--- src/rtl/control_unit.sv ---
// rtl/control_unit.sv - multi-cycle instruction sequencer driving register-file and ALU bus controls.
// Optional macro BR_ZERO_EN: makes BR conditional on z_flag (falls through with done when z_flag=0).
module control_unit #(
    parameter int OP_SIZE  = 4,
    parameter int ARG_SIZE = 3,
    parameter int ARG_NUM  = 2,
    localparam int IW      = OP_SIZE + ARG_NUM * ARG_SIZE,
    localparam int NREG    = 1 << ARG_SIZE
) (
    input  logic                clk,
    input  logic                rst,
    input  logic                run,
    input  logic [IW-1:0]       instruction,
    input  logic                din_valid,
    input  logic                z_flag,
    output logic [NREG-1:0]     r_in,
    output logic [NREG-1:0]     r_out,
    output logic                din_out,
    output logic                a_in,
    output logic                g_in,
    output logic                g_out,
    output logic                alu_xor,
    output logic                done,
    output logic                branch,
    output logic [ARG_SIZE:0]   branchaddress,
    output logic                busy
);

    localparam logic [OP_SIZE-1:0] OP_LOAD = OP_SIZE'(4'b0000);
    localparam logic [OP_SIZE-1:0] OP_MOVE = OP_SIZE'(4'b0001);
    localparam logic [OP_SIZE-1:0] OP_ADD  = OP_SIZE'(4'b0010);
    localparam logic [OP_SIZE-1:0] OP_XOR  = OP_SIZE'(4'b0011);
    localparam logic [OP_SIZE-1:0] OP_BR   = OP_SIZE'(4'b1000);

    typedef enum logic [1:0] {T0, T1, T2, T3} state_t;

    state_t                state;
    logic [IW-1:0]         ir;
    logic [OP_SIZE-1:0]    op;
    logic [ARG_SIZE-1:0]   dst;
    logic [ARG_SIZE-1:0]   src;
    logic                  regs_ok;

    // Code 0 (no register) and the all-ones code (PC) are not bus registers.
    function automatic logic reg_ok(input logic [ARG_SIZE-1:0] code);
        return (code != '0) && (code != '1);
    endfunction

    function automatic logic [NREG-1:0] sel(input logic [ARG_SIZE-1:0] code);
        return NREG'(1) << code;
    endfunction

    assign op      = ir[IW-1 -: OP_SIZE];
    assign dst     = ir[2*ARG_SIZE-1 -: ARG_SIZE];
    assign src     = ir[ARG_SIZE-1:0];
    assign regs_ok = reg_ok(dst) && reg_ok(src);

`ifndef BR_ZERO_EN
    wire unused_z_flag = z_flag;
`endif

    always_ff @(posedge clk or posedge rst) begin
        if (rst) begin
            state <= T0;
            ir    <= '0;
        end else begin
            case (state)
                T0: if (run) begin
                    ir    <= instruction;
                    state <= T1;
                end
                T1: begin
                    case (op)
                        OP_LOAD:        if (din_valid) state <= T0;
                        OP_ADD, OP_XOR: state <= regs_ok ? T2 : T0;
                        default:        state <= T0;
                    endcase
                end
                T2: state <= T3;
                T3: state <= T0;
            endcase
        end
    end

    always_comb begin
        r_in          = '0;
        r_out         = '0;
        din_out       = 1'b0;
        a_in          = 1'b0;
        g_in          = 1'b0;
        g_out         = 1'b0;
        alu_xor       = 1'b0;
        done          = 1'b0;
        branch        = 1'b0;
        branchaddress = '0;
        busy          = (state != T0);
        case (state)
            T0: ;
            T1: begin
                case (op)
                    OP_MOVE: begin
                        done = 1'b1;
                        if (regs_ok) begin
                            r_out = sel(src);
                            r_in  = sel(dst);
                        end
                    end
                    // LOAD stalls silently until the external bus has data.
                    OP_LOAD: if (din_valid) begin
                        done    = 1'b1;
                        din_out = 1'b1;
                        if (reg_ok(dst)) r_in = sel(dst);
                    end
                    OP_ADD, OP_XOR: begin
                        if (regs_ok) begin
                            r_out = sel(dst);
                            a_in  = 1'b1;
                        end else begin
                            done = 1'b1;
                        end
                    end
                    OP_BR: begin
`ifdef BR_ZERO_EN
                        if (z_flag) begin
                            branch        = 1'b1;
                            branchaddress = {dst[0], src};
                        end else begin
                            done = 1'b1;
                        end
`else
                        branch        = 1'b1;
                        branchaddress = {dst[0], src};
`endif
                    end
                    default: done = 1'b1;
                endcase
            end
            T2: begin
                r_out   = sel(src);
                g_in    = 1'b1;
                alu_xor = (op == OP_XOR);
            end
            T3: begin
                g_out = 1'b1;
                r_in  = sel(dst);
                done  = 1'b1;
            end
        endcase
    end

endmodule

--- config.mk ---
export PLATFORM = asap7
export DESIGN_NAME = control_unit
export DESIGN_NICKNAME = d
export VERILOG_FILES = /design/src/rtl/control_unit.sv
export SDC_FILE = /design/constraint.sdc
export NUM_CORES = 1
export LEC_CHECK = 0
export BUFFER_PORTS_ARGS = -buffer_cell BUFx2_ASAP7_75t_R
export CORE_MARGIN = 2
export CORE_UTILIZATION = 35
export CORNER = BC
export DETAILED_ROUTE_END_ITERATION = 6
export PLACE_DENSITY = 0.6
export REMOVE_ABC_BUFFERS = 1
export SETUP_SLACK_MARGIN = 50.0
export SLEW_MARGIN = 20
export SYNTH_ARGS = -nofsm -noshare
export SYNTH_HDL_FRONTEND = slang
export SYNTH_SLANG_ARGS = --single-unit
--- constraint.sdc ---
# times in ps, capacitances in fF
create_clock -name clk -period 235 [get_ports clk]
set_input_delay 35.25 -clock clk [delete_from_list [all_inputs] [get_ports clk]]
set_output_delay 35.25 -clock clk [all_outputs]
set_load 5 [all_outputs]
== Word-level counts from Yosys, hierarchy flattened ==
Cells that the tools add are included.

* Register bits: 12
* Input port bits: 15
* Logic and storage cells: 55
* Output and inout bits: 28

* Shifts and indexed selects: 2
* Multiplexer cells: 29
* Equality and inequality tests: 11
* Reductions and logical operators: 11

{| class="wikitable"
|+ Operators by type and width
! operator !! number
|-
| case mux 8 bit (2 select lines) || 4
|-
| 2-to-1 mux 8 bit || 4
|-
| << shifter 1 x 3 -> 8 bit, first input constant || 2
|-
| 2-to-1 mux 1 bit || 12
|-
| inequality test 3 bit, second input constant || 3
|-
| equality test 4 x 2 -> 1 bit, second input constant || 2
|-
| 2-to-1 mux 4 bit || 2
|-
| case mux 2 bit (4 select lines) || 1
|-
| 2-to-1 mux 2 bit || 3
|-
| nonzero test 3 bit || 2
|-
| equality test 2 bit, second input constant || 2
|-
| equality test 4 x 1 -> 1 bit, second input constant || 1
|-
| equality test 4 bit, second input constant || 1
|-
| logical NOT 4 bit || 1
|-
| case mux 2 bit (2 select lines) || 1
|-
| AND reduction 2 bit || 2
|-
| logical AND 1 bit || 3
|-
| case mux 1 bit (3 select lines) || 1
|-
| equality test 2 x 1 -> 1 bit, second input constant || 1
|-
| logical NOT 2 bit || 1
|-
| inequality test 2 bit, second input constant || 1
|-
| case mux 1 bit (2 select lines) || 1
|-
| nonzero test 2 bit || 1
|-
| OR reduction 2 bit || 1
|}

== Logic depth before layout (Yosys ltp) ==
* Depth in word-level cells: 6
* Depth in mapped cells: 6
* Depth with buffers taken out: 4

== Worst setup path after synthesis ==
OpenSTA, ideal clock, no wires.

* Path kind: register to output
* Start point: reg ir[5]
* End point: out r_in[1]
* Setup slack: 38.1 ps
* Data required time: 199.8 ps
* Stages on the path, launching flop included: 6
* Data arrival time: 161.7 ps
* Path buffers: 1
* Path through: DFFASRHQNx1 -> BUFx6f -> OR3x1 -> AND4x2 -> AO221x2 -> AND3x2

* Word-level cells in the longest chain between the ends: 6
* Elaborated cells between the ends (all ways): 10
* Those cells by class: eq/ne: 1; shift: 1; mux: 5; reduce/logical: 3

{| class="wikitable"
|+ RTL lines
! element !! line !! text
|-
| start: declaration || 38 || <nowiki>logic [IW-1:0] ir;</nowiki>
|-
| start signal: assignment || 69 || <nowiki>ir <= instruction;</nowiki>
|-
| inequality test 3 bit / nonzero test 3 bit (equally long branches) || 46 || <nowiki>return (code != '0) && (code != '1);</nowiki>
|-
| logical AND 1 bit || 46 ||
|-
| 2-to-1 mux 8 bit / logical AND 1 bit (equally long branches) || 112, 56 ||
|-
| 2-to-1 mux 8 bit (on tied branches) || 109, 103 ||
|-
| case mux 8 bit (2 select lines) || 100 || <nowiki>case (op)</nowiki>
|-
| case mux 8 bit (2 select lines) (*) || 97 || <nowiki>case (state)</nowiki>
|-
| end: declaration || 16 || <nowiki>output logic [NREG-1:0] r_in,</nowiki>
|}

Mark *: on every way between the ends. The rest lies on a longest branch, timed or not.

== Worst setup path in the final report ==
* Start point: reg ir[2]
* End point: out r_in[5]

* Word-level cells in the longest chain between the ends: 6
* Elaborated cells between the ends (all ways): 7
* Those cells by class: eq/ne: 1; mux: 3; reduce/logical: 3

{| class="wikitable"
|+ RTL lines
! element !! line !! text
|-
| inequality test 3 bit / nonzero test 3 bit (equally long branches) || 46 ||
|-
| logical AND 1 bit (*) || 46 ||
|-
| logical AND 1 bit (*) || 56 || <nowiki>assign regs_ok = reg_ok(dst) && reg_ok(src);</nowiki>
|-
| 2-to-1 mux 8 bit (*) || 103 || <nowiki>if (regs_ok) begin</nowiki>
|-
| case mux 8 bit (2 select lines) (*) || 100 ||
|-
| case mux 8 bit (2 select lines) (*) || 97 ||
|}

Marked as above.

==> impl_metrics.yaml <==
status:
  status: "completed"
yosys:
  synth.largest_area_cell: "DFFASRHQNx1"
  synth_commonest_cells: "14 x INVx1, 12 x DFFASRHQNx1, 12 x NAND2x1"
  synth_top_area_frac: 0.320
  syn_area_per_cell_um2: 0.121
  syn-cell-area_um2: 14.2
  async_flop_share: 1.00
  synth-seq-cells: 12
  yosysMostFrequentCell: "INVx1"
  yosys_warnings: 1
  ys_top_cells_by_area: "DFFASRHQNx1 32%, OA21x2 7.9%, NAND2x1 7.4%"
  seq_area_frac_synth: 0.320
  synthCells: 117
  synthFlopType: "DFFASRHQNx1"
  yosysUniqueCellTypes: 26
clock_tree:
  cts_tree: "built"
  cts_hold_buf: 0
  cts.htree.levels: 1
  clk_pin_slew_ps: 16
  root_buffer: "BUFx2"
  cts_buffers: 3
  numClockSinks: 12
  cts_buffer_depth: 2
  clk_latency_ps: 30
critical_path:
  critPathKind: "reg2out"
  reg2reg_depth: 7
  worstPathArrival_ps: 200
  regToRegSetupSlack_ps: 53
  rr_startpoint: "state[1]"
  r2r-end: "ir[0]"
  cp-start-kind: "flop"
  required_ps: 200
  worstSetupEndpointType: "primary output"
  cp_max_fo: 6
die:
  die_area_um2: 108
  die_w_um: 10.4
  ios: 43
  start_util: 0.382
  row_count: 22
  design.core.area_um2: 37.2
  die_h_um: 10.4
hold_path:
  hp-class: "in2reg"
  min_from: "instruction[9]"
  hold_path_depth: 2
  hold_end: "ir[9]"
timing:
  fmax_mhz: 4260
  maxSlewHeadroom: 0.750
  skew_ps: 1.99
  hold_viol_final: 0
  grt_setup_unrepaired: "true"
  worst_slack_ps: 0.201
  setup_viol: 0
  period_minus_slack_ps: 235
  min_period_over_period: 0.999
  maxSlewViolCount: 0
  tightestPinTransition_ps: 80.1
  fin_setup_tns_ps: 0
cells_and_area:
  register_area_um2: 4.55
  nNetsFinal: 207
  layout-drive-gt1-share: 0.579
  area_growth_syn_to_layout_pct: 58.6
  n_antenna_cell: 0
  multi_input_area_um2: 8.38
  fillCellCount: 201
routing:
  avgRoutedWirePerCell_um: 1.67
  vias: 1331
  drc: 0
  post_drt_via_cell_ratio: 5.69
  drt-total-wl_um: 391
  drt_iter0_drc: 13
  antenna_left: 0
  drtPass1Iterations: 3
power:
  ir_drop_v: 0.00757
  p_per_area_nw_per_um2: 33300
  leakage_uw: 0.0151
  total_power_uw: 750
global_routing:
  grt_pass1_vias: 1252
  grt_pass1_wl_um: 607
  grt_usage: 0.0427
  grt_max_degree: 21
  grt_overflow: 0
job:
  maxCapViolations: 0
placement:
  place_ws_ps: 13.7
  gp_congestion: 0.503
  portBuffers: 41
  dp_hpwl_um: 302
-- area by class of cell --
| type | instances | area share |
|---|---|---|
| multi-input cells | 79 | 0.372 |
| clock buffers | 3 | 0.00971 |
| inverters | 14 | 0.0291 |
| flip-flops and latches | 12 | 0.202 |
| repair buffers | 70 | 0.307 |
| tie cells | 12 | 0.0233 |
| well taps | 44 | 0.0570 |
-- layer usage --
metal  vias to the layer above  part of all wire  track usage  wire [um]
M5                           0             0.038       0.0148         15
M2                         706              0.40       0.0931        158
M7                           -                 0            0          0
M6                           0                 0            0          0
M1                         534                 -            -          -
M4                          19             0.095       0.0225         37
M3                          72              0.46       0.0782        179
-- registers in the layout, indices dropped and copies added, names as in the netlist --
signal,cells
state,2
ir,10
-- report_power, final --
part | internal [uW] | total (uW) | switching [uW]
Clock | 17.3 | 41.7 | 24.4
Combinational | 279 | 532 | 252
Sequential | 134 | 177 | 43.5
-- kinds of logic after synthesis --
family	count (synthesis)	synth area share
flops	12	0.320
compound gates	23	0.177
other cells	1	0.00308
simple gates	56	0.373
buf+inv	25	0.127
-- layout by cell type, fill, tap and decap left out, types with 8 or more instances in the layout --
cell type and n:
INVx1 11, AND3x1 9, BUFx2 19, DFFASRHQNx1 12, OA21x2 11, NAND2x1 11
BUFx6f 17, BUFx3 36, TIEHIx1 12, NOR2x1 8
-- repair_timing --
| item | CTS | global route |
|---|---|---|
| resized for setup | 54 | 17 |
| endpoints found under the setup margin | 26 | 32 |
| setup buffers | 15 | 5 |
| pin swaps | 18 | 9 |
-- stage by stage --
step	util	instances	hold slack [ps]	cell area, um2
2_1_floorplan	-	117	36.3	13.5
3_3_place_gp	0.498	211	51.6	18.5
3_5_place_dp	0.498	211	51.7	18.5
4_1_cts	0.580	229	17.8	21.6
5_1_grt	0.605	234	15.3	22.5
6_report	0.605	234	18.0	22.5
-- worst max path at each step --
| stage | cells after the start | startpoint | endpoint |
|---|---|---|---|
| 6_report | 5 | ir[2] | r_in[5] |
| 5_1_grt | 5 | ir[5] | r_in[5] |
| 4_1_cts | 5 | ir[2] | r_in[1] |
| 3_5_place_dp | 5 | ir[1] | r_in[1] |
| 3_3_place_gp | 5 | ir[1] | r_in[1] |
| 2_1_floorplan | 4 | ir[5] | r_in[1] |
-- worst max-delay path: stages (launching register included) --
cell and delay (ps):
DFFASRHQNx1 50, NAND3x1 18, AND4x2 33, AO221x2 29
AND3x2 24, BUFx6f 14
Note: power is estimated with default switching activity, not from simulation.
